File: src/rtl/plx_local_master.sv
// plx_local_master: PLX 9030-style local-bus initiator for single/burst reads and writes to TIO, TURF and LOS memory.
module plx_local_master #(
  parameter int LEN_BITS       = 4,
  parameter int TIMEOUT_CYCLES = 255
) (
  input  logic                clk_i,
  input  logic                rst_n_i,
  input  logic                cmd_valid_i,
  output logic                cmd_ready_o,
  input  logic                cmd_wr_i,
  input  logic [1:0]          cmd_space_i,
  input  logic [10:0]         cmd_addr_i,
  input  logic [LEN_BITS-1:0] cmd_len_i,
  input  logic [31:0]         wr_dat_i,
  output logic                wr_dat_rd_o,
  output logic [31:0]         rd_dat_o,
  output logic                rd_valid_o,
  output logic                done_o,
  output logic                err_o,
  output logic                nADS,
  output logic                WnR,
  output logic                nBLAST,
  output logic                nCS2,
  output logic                nCS3,
  output logic [10:0]         LA,
  output logic [31:0]         LD_o,
  output logic                LD_oe,
  input  logic [31:0]         LD_i,
  input  logic                nREADY,
  input  logic                nBTERM
);
  typedef enum logic [1:0] {IDLE, ADDR, DATA, TURN} state_t;
  state_t r_state, w_next;
  logic [LEN_BITS-1:0] r_rem;
  logic [15:0] r_to;
  logic w_accept, w_beat, w_last, w_tout;
  assign cmd_ready_o = r_state == IDLE;
  assign w_accept    = cmd_valid_i && cmd_ready_o;
  assign w_beat      = r_state == DATA && !nREADY;
  assign w_last      = w_beat && r_rem == '0;
  // A beat landing on the final timeout cycle wins over the abort.
  assign w_tout      = r_state == DATA && nREADY && r_to == 16'(TIMEOUT_CYCLES - 1);
  assign wr_dat_rd_o = (w_accept && cmd_wr_i) || (w_beat && WnR && r_rem != '0);
  always_comb begin
    w_next = r_state;
    case (r_state)
      IDLE: w_next = w_accept ? ADDR : IDLE;
      ADDR: w_next = DATA;
      DATA: w_next = (w_last || w_tout) ? TURN : (w_beat && !nBTERM) ? ADDR : DATA;
      TURN: w_next = IDLE;
    endcase
  end
  always_ff @(posedge clk_i or negedge rst_n_i)
    if (!rst_n_i) r_state <= IDLE;
    else          r_state <= w_next;
  always_ff @(posedge clk_i or negedge rst_n_i) begin
    if (!rst_n_i) begin
      nADS       <= 1'b1;
      nBLAST     <= 1'b1;
      nCS2       <= 1'b1;
      nCS3       <= 1'b1;
      WnR        <= 1'b0;
      LA         <= '0;
      LD_o       <= '0;
      LD_oe      <= 1'b0;
      rd_dat_o   <= '0;
      rd_valid_o <= 1'b0;
      done_o     <= 1'b0;
      err_o      <= 1'b0;
      r_rem      <= '0;
      r_to       <= '0;
    end else begin
      done_o     <= 1'b0;
      err_o      <= 1'b0;
      rd_valid_o <= 1'b0;
      if (wr_dat_rd_o) LD_o <= wr_dat_i;
      if (w_accept) begin
        nADS   <= 1'b0;
        LA     <= cmd_addr_i;
        WnR    <= cmd_wr_i;
        nCS2   <= cmd_space_i != 2'd1;
        nCS3   <= cmd_space_i != 2'd2;
        LD_oe  <= cmd_wr_i;
        nBLAST <= cmd_len_i != '0;
        r_rem  <= cmd_len_i;
      end
      if (r_state == ADDR) begin
        nADS <= 1'b1;
        r_to <= '0;
      end
      if (r_state == DATA) r_to <= r_to + 16'd1;
      if (w_beat) begin
        LA     <= LA + 11'd1;
        r_to   <= '0;
        r_rem  <= r_rem - LEN_BITS'(1);
        nBLAST <= r_rem != LEN_BITS'(1);
        if (!WnR) begin
          rd_dat_o   <= LD_i;
          rd_valid_o <= 1'b1;
        end
        if (!nBTERM && r_rem != '0) nADS <= 1'b0;
      end
      if (w_last || w_tout) begin
        nBLAST <= 1'b1;
        nCS2   <= 1'b1;
        nCS3   <= 1'b1;
        LD_oe  <= 1'b0;
        WnR    <= 1'b0;
        done_o <= 1'b1;
      end
      if (w_tout) err_o <= 1'b1;
    end
  end
endmodule
File: config.mk
export PLATFORM = ihp-sg13g2
export DESIGN_NAME = plx_local_master
export DESIGN_NICKNAME = d
export VERILOG_FILES = /design/src/rtl/plx_local_master.sv
export SDC_FILE = /design/constraint.sdc
export NUM_CORES = 1
export LEC_CHECK = 0
export BUFFER_PORTS_ARGS = -buffer_cell sg13g2_buf_2
export CAP_MARGIN = 20
export CORE_MARGIN = 25
export CORE_UTILIZATION = 30
export DETAILED_ROUTE_END_ITERATION = 6
export PLACE_DENSITY = 0.61
export SETUP_SLACK_MARGIN = 0.4
export SYNTH_ARGS = -nofsm -noshare
export SYNTH_HDL_FRONTEND = slang
export SYNTH_SLANG_ARGS = --single-unit
File: constraint.sdc
create_clock -name clk_i -period 2.7 [get_ports clk_i]
set_clock_uncertainty 0.05 [all_clocks]
set_input_delay 0.27 -clock clk_i [delete_from_list [all_inputs] [get_ports clk_i]]
set_output_delay 0.27 -clock clk_i [all_outputs]
set_load 0.03 [all_outputs]
After elaboration in Yosys (flattened, before gate mapping)
Index checks and enable logic that the tools add are counted.
{"block": "totals", "ff_bits": 105, "latchBits": 0, "mem_bits_rw": 0, "romBits": 0, "inputBits": 87, "out_inout_bits": 86, "elab_cells": 76, "mem_count": 0}
{"block": "classes", "add_sub_neg": 3, "mul": 0, "div_mod_pow": 0, "order_cmp": 0, "eq_ne": 7, "n_shift": 0, "mux": 28, "bitwise_logic": 1, "reduce_logical": 23}
{"cell": "16-bit two-way mux", "count": 3}
{"cell": "11-bit two-way mux", "count": 2}
{"cell": "1-bit two-way mux", "count": 18}
{"cell": "16-bit by 1-bit adder with 16-bit output (second input constant)", "count": 1}
{"cell": "16-bit by 8-bit equality test with 1-bit output (second input constant)", "count": 1}
{"cell": "11-bit by 1-bit adder with 11-bit output (second input constant)", "count": 1}
{"cell": "1-bit logical AND", "count": 10}
{"cell": "4-bit two-way mux", "count": 2}
{"cell": "2-bit one-hot mux with 4 select lines", "count": 1}
{"cell": "4-bit nonzero test", "count": 2}
{"cell": "3-bit nonzero test", "count": 2}
{"cell": "2-bit equality test (second input constant)", "count": 2}
{"cell": "4-bit zero test", "count": 1}
{"cell": "2-bit two-way mux", "count": 2}
{"cell": "4-bit by 1-bit != test with 1-bit output (second input constant)", "count": 1}
{"cell": "2-bit nonzero test", "count": 2}
{"cell": "4-bit by 1-bit subtractor with 4-bit output (second input constant)", "count": 1}
{"cell": "2-bit by 1-bit equality test with 1-bit output (second input constant)", "count": 1}
{"cell": "1-bit zero test", "count": 2}
{"cell": "2-bit zero test", "count": 1}
{"cell": "1-bit logical OR", "count": 2}
{"cell": "2-bit by 1-bit != test with 1-bit output (second input constant)", "count": 1}
{"cell": "2-bit != test (second input constant)", "count": 1}
{"cell": "2-bit AND reduction", "count": 1}
{"cell": "1-bit inverter", "count": 1}

Depth between registers and ports, before layout
Gate-level depths: netlist (run 1).
{"block": "logic_depth", "depth_word": 6, "ltp_mapped": 8, "ltp_nobuf": 4}

Least setup slack after synthesis (run 1)
Ideal clock, no wire load.
{"block": "synth_path", "path_type": "register to register", "from": "register r_state[1]", "to": "register LD_o[23]", "setup_ns": 0.122, "arrival_time_ns": 1.078, "path_slack_ns": 1.449, "path_stages_with_launch": 9, "n_path_buf": 4, "period_less_slack_ns": 1.251, "path_cell_list": "dfrbpq_1 buf_8 nor2_2 and2_1 buf_8 a21o_2 buf_8 buf_8 mux2_1"}
{"block": "synth_via", "elab_cells_between_ends": 8}
{"item": "from (decl)", "line_no": "33", "rtl": "state_t r_state, w_next;"}
{"item": "from (signal assigned)", "line_no": "55", "rtl": "else r_state <= w_next;"}
{"item": "2-bit zero test", "line_no": "37", "rtl": "assign cmd_ready_o = r_state == IDLE;"}
{"item": "net cmd_ready_o", "line_no": "9", "rtl": "output logic cmd_ready_o,"}
{"item": "1-bit logical AND", "line_no": "38", "rtl": "assign w_accept = cmd_valid_i && cmd_ready_o;"}
{"item": "1-bit logical AND", "line_no": "43", "rtl": "assign wr_dat_rd_o = (w_accept && cmd_wr_i) || (w_beat && WnR && r_rem != '0);"}
{"item": "1-bit logical OR", "line_no": "43"}
{"item": "net wr_dat_rd_o", "line_no": "15", "rtl": "output logic wr_dat_rd_o,"}
{"item": "to (signal assigned)", "line_no": "76", "rtl": "if (wr_dat_rd_o) LD_o <= wr_dat_i;"}
{"item": "to (decl)", "line_no": "26", "rtl": "output logic [31:0] LD_o,"}
The timed path passes the listed nets, and every way through them passes these cells.
A chain may end at the register's enable or synchronous reset.

Final worst setup path (run 1)
{"block": "layout_path", "from": "register r_state[1]", "to": "register LD_o[10]"}
{"block": "layout_via", "elab_chain_len": 5, "elab_cells_between_ends": 8}
{"item": "2-bit equality test", "line_no": "39", "rtl": "assign w_beat = r_state == DATA && !nREADY;"}
{"item": "1-bit logical AND", "line_no": "39"}
{"item": "1-bit logical AND (2 in series)", "line_no": "43"}
{"item": "1-bit logical OR (*)", "line_no": "43"}
Mark *: on every way between the ends. The rest lies on a longest branch, timed or not.

==> results_dict.tcl, run 1 <==
set metrics [dict create \
    via_count 3796 \
    period_minus_slack_ps 1570 \
    crit_chain "nand2b_1 > nor4_1 > a21o_2 > buf_1 > buf_1 > mux2_1" \
    cts_setup_buffers 0 \
    grt_pass1_vias 4096 \
    hold_path_class "in -> reg" \
    crit_slowest_cell "buf_1" \
    cp.arrival_ps 1700 \
    drv_fanout 1 \
    grt.total_usage 0.0561 \
    metal3_length_um 9460 \
    clock_latency_ps 300 \
    synth_top_area_frac 0.589 \
    clock.fmax_ghz 0.638 \
    place_congestion 0.584 \
    die_h_um 221 \
    slew_violations 0 \
    grt_max_degree 17 \
    tap_cells 0 \
    ctsResizeCount 0 \
    synth_flop_cell "dfrbpq_1" \
    finalSetupViolations 0 \
    multiInputGateArea_um2 3060 \
    wl_metal4_um 193 \
    rsz0062_at_grt "false" \
    viasPerCell 6.17 \
    portBuffers 172 \
    first_iter_violations 240 \
    synth_top_cell_by_area "dfrbpq_1" \
    grt_pass1_wl_um 30400 \
    root_buffer "buf_8" \
    regArea_um2 5140 \
    diodes 0 \
    rows 44 \
    syn_inst 406 \
    status "complete, but fails checks" \
    crit_buf_inv 2 \
    cts_buffers 17 \
    p_per_area_nw_per_um2 614 \
    antenna_found_initial 0 \
    crit_path_end_kind "register" \
    synth_area_leaders "dfrbpq_1, mux2_1, buf_8" \
    cts_max_level 4 \
    pin_count 173 \
    cts_buffer_depth 2 \
    worst_slew_pin_slew_ps 438 \
    wl_metal2_um 10900 \
    drv_cap 0 \
    first_pass_iters 4 \
    fp.coreArea_um2 28300 \
    crit_fanout 8 \
    syn_nets 493 \
    final_common_cell "buf_2" \
    syn_area_um2 8730 \
    hold_ws_ps 104 \
    dp_hpwl_um 16800 \
    hold_viol_final 0 \
    dieArea_um2 48700 \
    drive_above_1_share 0.322 \
    criticalPathCategory "reg -> reg" \
    setup_tns_ps 0 \
    top_layer "Metal5" \
    hold_buffers 0 \
    critPathMaxStageDelay_ps 260 \
    violations "fanout limit" \
    drcViolationCount 0 \
    clk_transition_reported_paths_ps 30 \
    syn_avg_cell_area_um2 21.5 \
    ir_worst_vdd_v 0.00588 \
    yosys.cell_types.count 30 \
    final_cell_mix "buf_2, dfrbpq_1, mux2_1, buf_1, inv_1" \
    wl_um 20600 \
    cp_common_cell "buf_1" \
    wire_per_inst_um 33.5 \
    cts_tree "done" \
    fp.dieW_um 221 \
    path_delay_family "buffers and inverters" \
    slew_headroom 0.826 \
    cts_sinks 105 \
    critPathLaunchType "register" \
    overflow 0 \
    ys_ff_latch 105 \
    yosysWarnings 1 \
    syn2layout_area_growth_pct 25.7 \
    start_util 0.309 \
    leakage_nw 1160 \
    fin_crit_sh 0.581 \
    cp.required_ps 2830 \
    antenna_left 0 \
    final_nets 697 \
    nFillCells 1723 \
    seq_area_frac_synth 0.589 \
]
==> metal layers <==
metal | GRT usage | vias up
Metal1 | - | 1942
Metal2 | 0.139 | 1800
Metal5 | 0 | -
Metal4 | 0 | 2
Metal3 | 0.0907 | 52
==> worst paths after layout <==
kind,start,endpoint,slack (ps),cells past startpoint
worst max-delay path,r_state[1],LD_o[10],1130,6
worst min-delay path,LD_i[27],rd_dat_o[27],100,2
worst max register to register,r_state[1],LD_o[10],1130,6
worst min register to register,nBLAST,nBLAST,250,2
max in group asynchronous,rst_n_i,rd_dat_o[11],1760,4
min in group asynchronous,rst_n_i,r_state[0],170,1
==> worst register-to-register path: cells and delay by family, from the launching register on <==
kind,cells,stage delay [ps]
muxes,1,210
and+or+nand+nor,2,330
AOI/OAI and AO/OA,1,170
buffers and inverters,2,470
DFF,1,230
==> through the flow <==
step / power, mW / utilization / instances / area (µm²) / setup WS, ps
floorplan: 4.70 / - / 406 / 8730 / 1450
global placement: 5.40 / 0.361 / 591 / 10200 / 1140
detailed placement: 5.43 / 0.361 / 591 / 10200 / 1080
CTS: 6.81 / 0.389 / 615 / 11000 / 1080
global route: 7.05 / 0.389 / 615 / 11000 / 986
finish: 6.74 / 0.389 / 615 / 11000 / 1130
==> registers in the layout (all words and copies together) (netlist names), 2 cells and up <==
name,count
LD_o,32
rd_dat_o,32
r_to,16
LA,11
r_rem,4
r_state,2
==> cell families (layout without fill, tap and decap cells) <==
group	Yosys count	in the layout	synth area share
compound gates	59	59	0.0737
flops	105	105	0.589
buf+inv	53	262	0.0605
simple gates	121	121	0.136
mux	66	66	0.137
xor+xnor	2	2	0.00332
==> cells in the mapped netlist (10+ instances only) <==
cell type and count:
buf_8 11, a221oi_1 11, and2_1 11, dfrbpq_1 105, o21ai_1 23, inv_1 29
mux2_1 66, nand3_1 10, nand2_1 20, nor3_1 12, nor4_1 13, nor2_1 15
==> cell type report <==
type / instances / area share
Timing Repair Buffer: 209 / 0.167
Multi-Input combinational cell: 248 / 0.279
Clock inverter: 7 / 0.00347
Sequential cell: 105 / 0.468
Clock buffer: 17 / 0.0682
Inverter: 29 / 0.0144
==> power breakdown <==
| part | internal, mW | switching [mW] | total, mW |
|---|---|---|---|
| clock network | 0.895 | 0.453 | 1.35 |
| logic | 0.873 | 1.25 | 2.12 |
| registers | 3.00 | 0.264 | 3.27 |
| total | 4.77 | 1.97 | 6.74 |
(Power assumes the default switching activity.)
==> run 2: changes to the inputs <==
==> constraint.sdc (replaced) <==
create_clock -name clk_i -period 1.62 [get_ports clk_i]
set_clock_uncertainty 0.05 [all_clocks]
set_input_delay 0.162 -clock clk_i [delete_from_list [all_inputs] [get_ports clk_i]]
set_output_delay 0.162 -clock clk_i [all_outputs]
set_load 0.03 [all_outputs]
==> run 2 against run 1 <==
Against the previous run:
- the flow still finishes with violations (fanout limit)
- combinational power increased by 100%
- design area increased by 17%
- first-iteration DRC count increased by 9.6%
- sequential power increased by 67%
- sequential share of layout area decreased by 6.7 points
- power increased by 77%
- register-to-register slack got worse by 720 ps
- clock power increased by 64%
- core utilization increased by 6.7 points
- global-route usage increased by 0.17 points
- via count increased by 12%
- count of clock-buffer cells in the layout unchanged
- critical path type is now reg -> out
==> results_dict.tcl, run 2 (synthesized netlist as in run 1, its figures left out) <==
set metrics [dict create \
    fin_crit_sh 0.807 \
    dp_hpwl_um 17000 \
    start_util 0.309 \
    worst_slew_pin_slew_ps 283 \
    postPlaceCellArea_um2 10300 \
    crit_path_end_kind "output pin" \
    place_congestion 0.585 \
    r2r_setup_slack_ps 410 \
    worstHoldStart "LD_i[4]" \
    rr_worst_depth 7 \
    cp.required_ps 1410 \
    cts_sinks 105 \
    wl_um 23000 \
    grt_pass1_wl_um 31700 \
    first_pass_iters 4 \
    status "complete, but fails checks" \
    drv_fanout 1 \
    fp.coreArea_um2 28300 \
    drcViolationCount 0 \
    violations "fanout limit" \
    leakage_nw 1080 \
    crit_chain "nor4_2 > nor4_2 > a21o_2 > buf_8 > buf_16" \
    cts_buffers 17 \
    via_count 4257 \
    setup_tns_ps 0 \
    tap_cells 0 \
    wire_per_inst_um 31.6 \
    grt.total_usage 0.0578 \
    cts_max_level 4 \
    antenna_found_initial 0 \
    pin_count 173 \
    largest_registers "LD_o x32, rd_dat_o x32, r_to x16" \
    clock.fmax_ghz 0.765 \
    grt_max_degree 17 \
    final_common_cell "buf_2" \
    stdcell_area_um2 12900 \
    viasPerCell 5.86 \
    root_buffer "buf_8" \
    overflow 0 \
    die_h_um 221 \
    portBuffers 172 \
    r2r-start "r_rem[0]" \
    slew_violations 0 \
    crit_slowest_cell "dfrbpq_2" \
    final_nets 809 \
    slew_headroom 0.887 \
    crit_fanout 4 \
    dieArea_um2 48700 \
    critPathLaunchType "register" \
    fp.dieW_um 221 \
    hold_viol_final 0 \
    cp_common_cell "nor4_2" \
    finalSetupViolations 0 \
    syn2layout_area_growth_pct 47.5 \
    holdPathStages 2 \
    drv_cap 0 \
    hold_ws_ps 12.6 \
    grt_pass1_vias 4256 \
    whs_endpoint "rd_dat_o[4]" \
    criticalPathCategory "reg -> out" \
    drive_above_1_share 0.358 \
    antenna_left 0 \
    rows 44 \
    clk_transition_reported_paths_ps 30 \
    ir_worst_vdd_v 0.00792 \
    hold_path_class "in -> reg" \
    critPathMaxStageDelay_ps 200 \
    clock_latency_ps 300 \
    p_per_area_nw_per_um2 926 \
    period_minus_slack_ps 1310 \
    timing.rr.end "LD_o[10]" \
    cts_buffer_depth 2 \
    rsz0062_at_grt "true" \
    diodes 0 \
    cts_tree "done" \
    first_iter_violations 263 \
    final_cell_mix "buf_2, dfrbpq_1, mux2_1, buf_1, dlygate4sd3_1" \
    cp.arrival_ps 1090 \
]
run 2: cell count changes in the layout (fill, tap and decap cells not counted), moves of 7 or more:
cell | before | now
dfrbpq_2 | 0 | 13
dfrbpq_1 | 105 | 92
dlygate4sd3_1 | 0 | 55
buf_4 | 0 | 7
buf_1 | 37 | 60
buf_8 | 1 | 19
run 2: critical path, delay by kind of cell, from the launching register on:
family | cells | cell delay (ps)
compound gates | 1 | 160
flops | 1 | 200
buf+inv | 2 | 160
simple gates | 2 | 270
run 2: timing repair:
item                                   4_1_cts  5_1_grt
resized for setup                           28       64
setup endpoints to repair                   88       93
hold buffers                                38       17
endpoints found under the hold margin       38       17
setup buffers                               12       35
pin swaps                                    7       17
run 2: worst max-delay path by stage:
stage / end / startpoint
after global placement: wr_dat_rd_o / r_rem[0]
after floorplan: LD_o[10] / r_state[0]
after detailed placement: LD_o[12] / r_state[0]
final: wr_dat_rd_o / r_rem[0]
after global routing: wr_dat_rd_o / r_rem[0]
after CTS: wr_dat_rd_o / r_rem[3]
run 2: power breakdown:
part	internal, mW	switching, mW	total [mW]
Clock	1.49	0.729	2.22
Sequential	5.03	0.442	5.47
Combinational	1.98	2.26	4.25
Total	8.50	3.44	11.9
run 2: per-stage QoR:
| step | setup WS, ps | utilization | instances | total power, mW |
|---|---|---|---|---|
| 6_report | 313 | 0.456 | 727 | 11.9 |
| 4_1_cts | 268 | 0.422 | 675 | 11.5 |
| 2_1_floorplan | 381 | - | 406 | 7.84 |
| 3_5_place_dp | 264 | 0.364 | 601 | 9.08 |
| 5_1_grt | 236 | 0.456 | 727 | 12.4 |
| 3_3_place_gp | 303 | 0.364 | 601 | 9.02 |
run 2: final cells by class:
class / instances / area [µm²]
Fill cell: 1578 / 15400
Clock buffer: 17 / 749
Inverter: 29 / 160
Timing Repair Buffer: 321 / 3610
Multi-Input combinational cell: 248 / 3160
Clock inverter: 7 / 38.1
Sequential cell: 105 / 5170
run 2: per-layer routing:
| metal | GRT usage | vias up | routed length (µm) | share of wire |
|---|---|---|---|---|
| Metal5 | 0 | - | 0 | 0 |
| Metal4 | 0.00145 | 0 | 504 | 0.022 |
| Metal3 | 0.0890 | 90 | 9490 | 0.41 |
| Metal2 | 0.147 | 2000 | 13000 | 0.57 |
| Metal1 | - | 2167 | - | - |
==> run 3: changes to the inputs <==
--- a/config.mk
+++ b/config.mk
@@ -5,12 +5,13 @@
 export SDC_FILE = /design/constraint.sdc
 export NUM_CORES = 1
 export LEC_CHECK = 0
+export ABC_AREA = 1
 export BUFFER_PORTS_ARGS = -buffer_cell sg13g2_buf_2
 export CAP_MARGIN = 20
 export CORE_MARGIN = 25
 export CORE_UTILIZATION = 30
 export DETAILED_ROUTE_END_ITERATION = 6
-export PLACE_DENSITY = 0.61
+export PLACE_DENSITY = 0.64
 export SETUP_SLACK_MARGIN = 0.4
 export SYNTH_ARGS = -nofsm -noshare
 export SYNTH_HDL_FRONTEND = slang
==> constraint.sdc (replaced) <==
create_clock -name clk_i -period 1.2 [get_ports clk_i]
set_clock_uncertainty 0.05 [all_clocks]
set_input_delay 0.12 -clock clk_i [delete_from_list [all_inputs] [get_ports clk_i]]
set_output_delay 0.12 -clock clk_i [all_outputs]
set_load 0.03 [all_outputs]
==> run 3 against run 2 <==
Against the previous run:
- the flow finishes with violations (hold timing, fanout limit, setup timing)
- clock power increased by 42%
- via count increased by 6.3%
- area after synthesis decreased by 6.1%
- combinational power increased by 100%
- sequential cell count unchanged
- worst setup slack got worse by 360 ps
- critical path type is now reg -> reg
- largest power group is now combinational cells
==> results_dict.tcl, run 3 <==
set metrics [dict create \
    status "complete, but fails checks" \
    crit_slowest_cell "dfrbpq_2" \
    wl_um 26500 \
    overflow 0 \
    diodes 0 \
    synth_area_leaders "dfrbpq_1, mux2_1, nand2_1" \
    first_iter_violations 283 \
    wl_metal4_um 484 \
    tap_cells 0 \
    rsz0062_at_grt "true" \
    seq_power_share 0.405 \
    cts_sinks 105 \
    regArea_um2 5310 \
    clkPwrFrac 0.161 \
    drv_fanout 1 \
    p_per_area_nw_per_um2 1260 \
    r2r_setup_slack_ps -50 \
    crit_fanout 8 \
    hold_viol_final 1 \
    clock_latency_ps 300 \
    worst_slew_pin_slew_ps 255 \
    fp.dieW_um 215 \
    portBuffers 172 \
    yosysWarnings 1 \
    finalSetupViolations 43 \
    violations "hold timing, fanout limit, setup timing" \
    syn_inst 388 \
    setup_ws_ps -46.6 \
    slew_headroom 0.898 \
    yosysMostFrequentCell "dfrbpq_1" \
    ys_ff_latch 105 \
    seq_area_frac_synth 0.627 \
    cp.arrival_ps 1370 \
    worstHoldStart "cmd_wr_i" \
    via_count 4524 \
    final_nets 902 \
    final_cell_mix "buf_1, buf_2, buf_8, dfrbpq_2, dlygate4sd3_1" \
    leakage_nw 911 \
    slew_violations 0 \
    clock.fmax_ghz 0.802 \
    synth_flop_cell "dfrbpq_1" \
    dieArea_um2 46400 \
    startpoint "r_state[1]" \
    switchingPower_mw 5.45 \
    drive_above_1_share 0.489 \
    stdcell_area_um2 15500 \
    grt_pass1_wl_um 34800 \
    synth_common_cells "dfrbpq_1, mux2_1, inv_1" \
    syn_nets 475 \
    cp.required_ps 1320 \
    antenna_found_initial 0 \
    viasPerCell 5.46 \
    hold_ws_ps -12.5 \
    nFillCells 1266 \
    fp.coreArea_um2 26800 \
    metal3_length_um 10100 \
    wire_per_inst_um 32.0 \
    rows 43 \
    grt_pass1_vias 4546 \
    cts_buffers 17 \
    drcViolationCount 0 \
    period_minus_slack_ps 1250 \
    r2r-start "r_state[1]" \
    root_buffer "buf_8" \
    synth_top_cell_by_area "dfrbpq_1" \
    place_congestion 0.560 \
    start_util 0.306 \
    crit_path_end_kind "register" \
    criticalPathCategory "reg -> reg" \
    totalPowerFinal_mw 19.6 \
    syn_avg_cell_area_um2 21.1 \
    switching_share 0.278 \
    cts_tree "done" \
    critPathMaxStageDelay_ps 190 \
    hold_path_class "in -> reg" \
    crit_chain "inv_2 > nor2_2 > inv_2 > nor2_2 > inv_4 > buf_1 > buf_2 > nor2_2 > buf_8 > buf_16 > buf_16 > mux2_1" \
    hold_buffers 80 \
    first_pass_iters 4 \
    cts_max_level 4 \
    die_h_um 215 \
    ir_worst_vdd_v 0.0206 \
    syn_area_um2 8200 \
    wl_metal2_um 15900 \
    intPower_mw 14.2 \
    fin_crit_sh 1.04 \
    pwr-share-comb 0.434 \
    cp_common_cell "nor2_2" \
    place_ws_ps -126 \
    drv_cap 0 \
    dp_hpwl_um 16400 \
    postPlaceCellArea_um2 10300 \
    syn2layout_area_growth_pct 89.2 \
    clk_transition_reported_paths_ps 30 \
    cts_buffer_depth 2 \
    largest_registers "LD_o x32, rd_dat_o x32, r_to x16" \
    critPathLaunchType "register" \
    setup_tns_ps -591 \
    synth_top_area_frac 0.627 \
    grt_max_degree 17 \
    multiInputGateArea_um2 2870 \
    antenna_left 0 \
    pin_count 173 \
    yosys.cell_types.count 25 \
    grt.total_usage 0.0679 \
]
-- run 3: stage by stage --
stage	util	instances	hold slack, ps
final	0.580	828	-12.5
after global routing	0.580	828	-31.5
after CTS	0.532	788	-33.6
after detailed placement	0.385	620	236
after global placement	0.384	619	230
after floorplan	-	388	167
-- run 3: area by class of cell --
class,instances,share of cell area
sequential,105,0.342
inverter,41,0.0166
clock inverter,7,0.00246
timing repair buffer,417,0.402
clock buffer,25,0.0520
multi-input combinational,233,0.185
-- run 3: critical path: cells and delay by family (launching register included) --
kind                   cells  cell delay [ps]
buffers and inverters      8              500
DFF                        1              190
muxes                      1              180
and+or+nand+nor            3              210
-- run 3: metal layers --
| metal | GRT usage | up-vias | part of all wire |
|---|---|---|---|
| Metal3 | 0.0972 | 85 | 0.38 |
| Metal2 | 0.183 | 2152 | 0.60 |
| Metal4 | 0.00105 | 0 | 0.018 |
| Metal5 | 0 | - | 0 |
| Metal1 | - | 2287 | - |
-- run 3: kinds of logic after synthesis --
family / Yosys count / synth area share
simple gates: 124 / 0.128
flops: 105 / 0.627
mux: 64 / 0.142
buf+inv: 50 / 0.0480
compound gates: 45 / 0.0553
-- run 3: final timing paths --
path	to	depth (start not counted)
setup / recovery	rd_dat_o[16]	12
hold / removal	LD_oe	3
setup reg to reg	rd_dat_o[16]	12
hold reg to reg	r_to[7]	2
max in group asynchronous	rd_dat_o[18]	3
min in group asynchronous	LD_o[2]	1
-- run 3: repair_timing --
| action | in CTS | in global routing |
|---|---|---|
| gates cloned | 0 | 0 |
| setup buffers | 56 | 40 |
| endpoints found under the setup margin | 163 | 173 |
| resized for setup | 223 | 152 |
| endpoints found under the hold margin | 83 | 1 |
| pin swaps | 23 | 21 |
-- run 3: power groups by stage --
| stage | Combinational [mW] | Clock [mW] | Sequential (mW) |
|---|---|---|---|
| after floorplan | 1.88 | 0 | 8.46 |
| after global placement | 4.92 | 0 | 7.34 |
| after detailed placement | 4.96 | 0 | 7.40 |
| after CTS | 7.04 | 3.19 | 7.62 |
| after global routing | 8.92 | 3.33 | 8.04 |
| final | 8.51 | 3.16 | 7.93 |
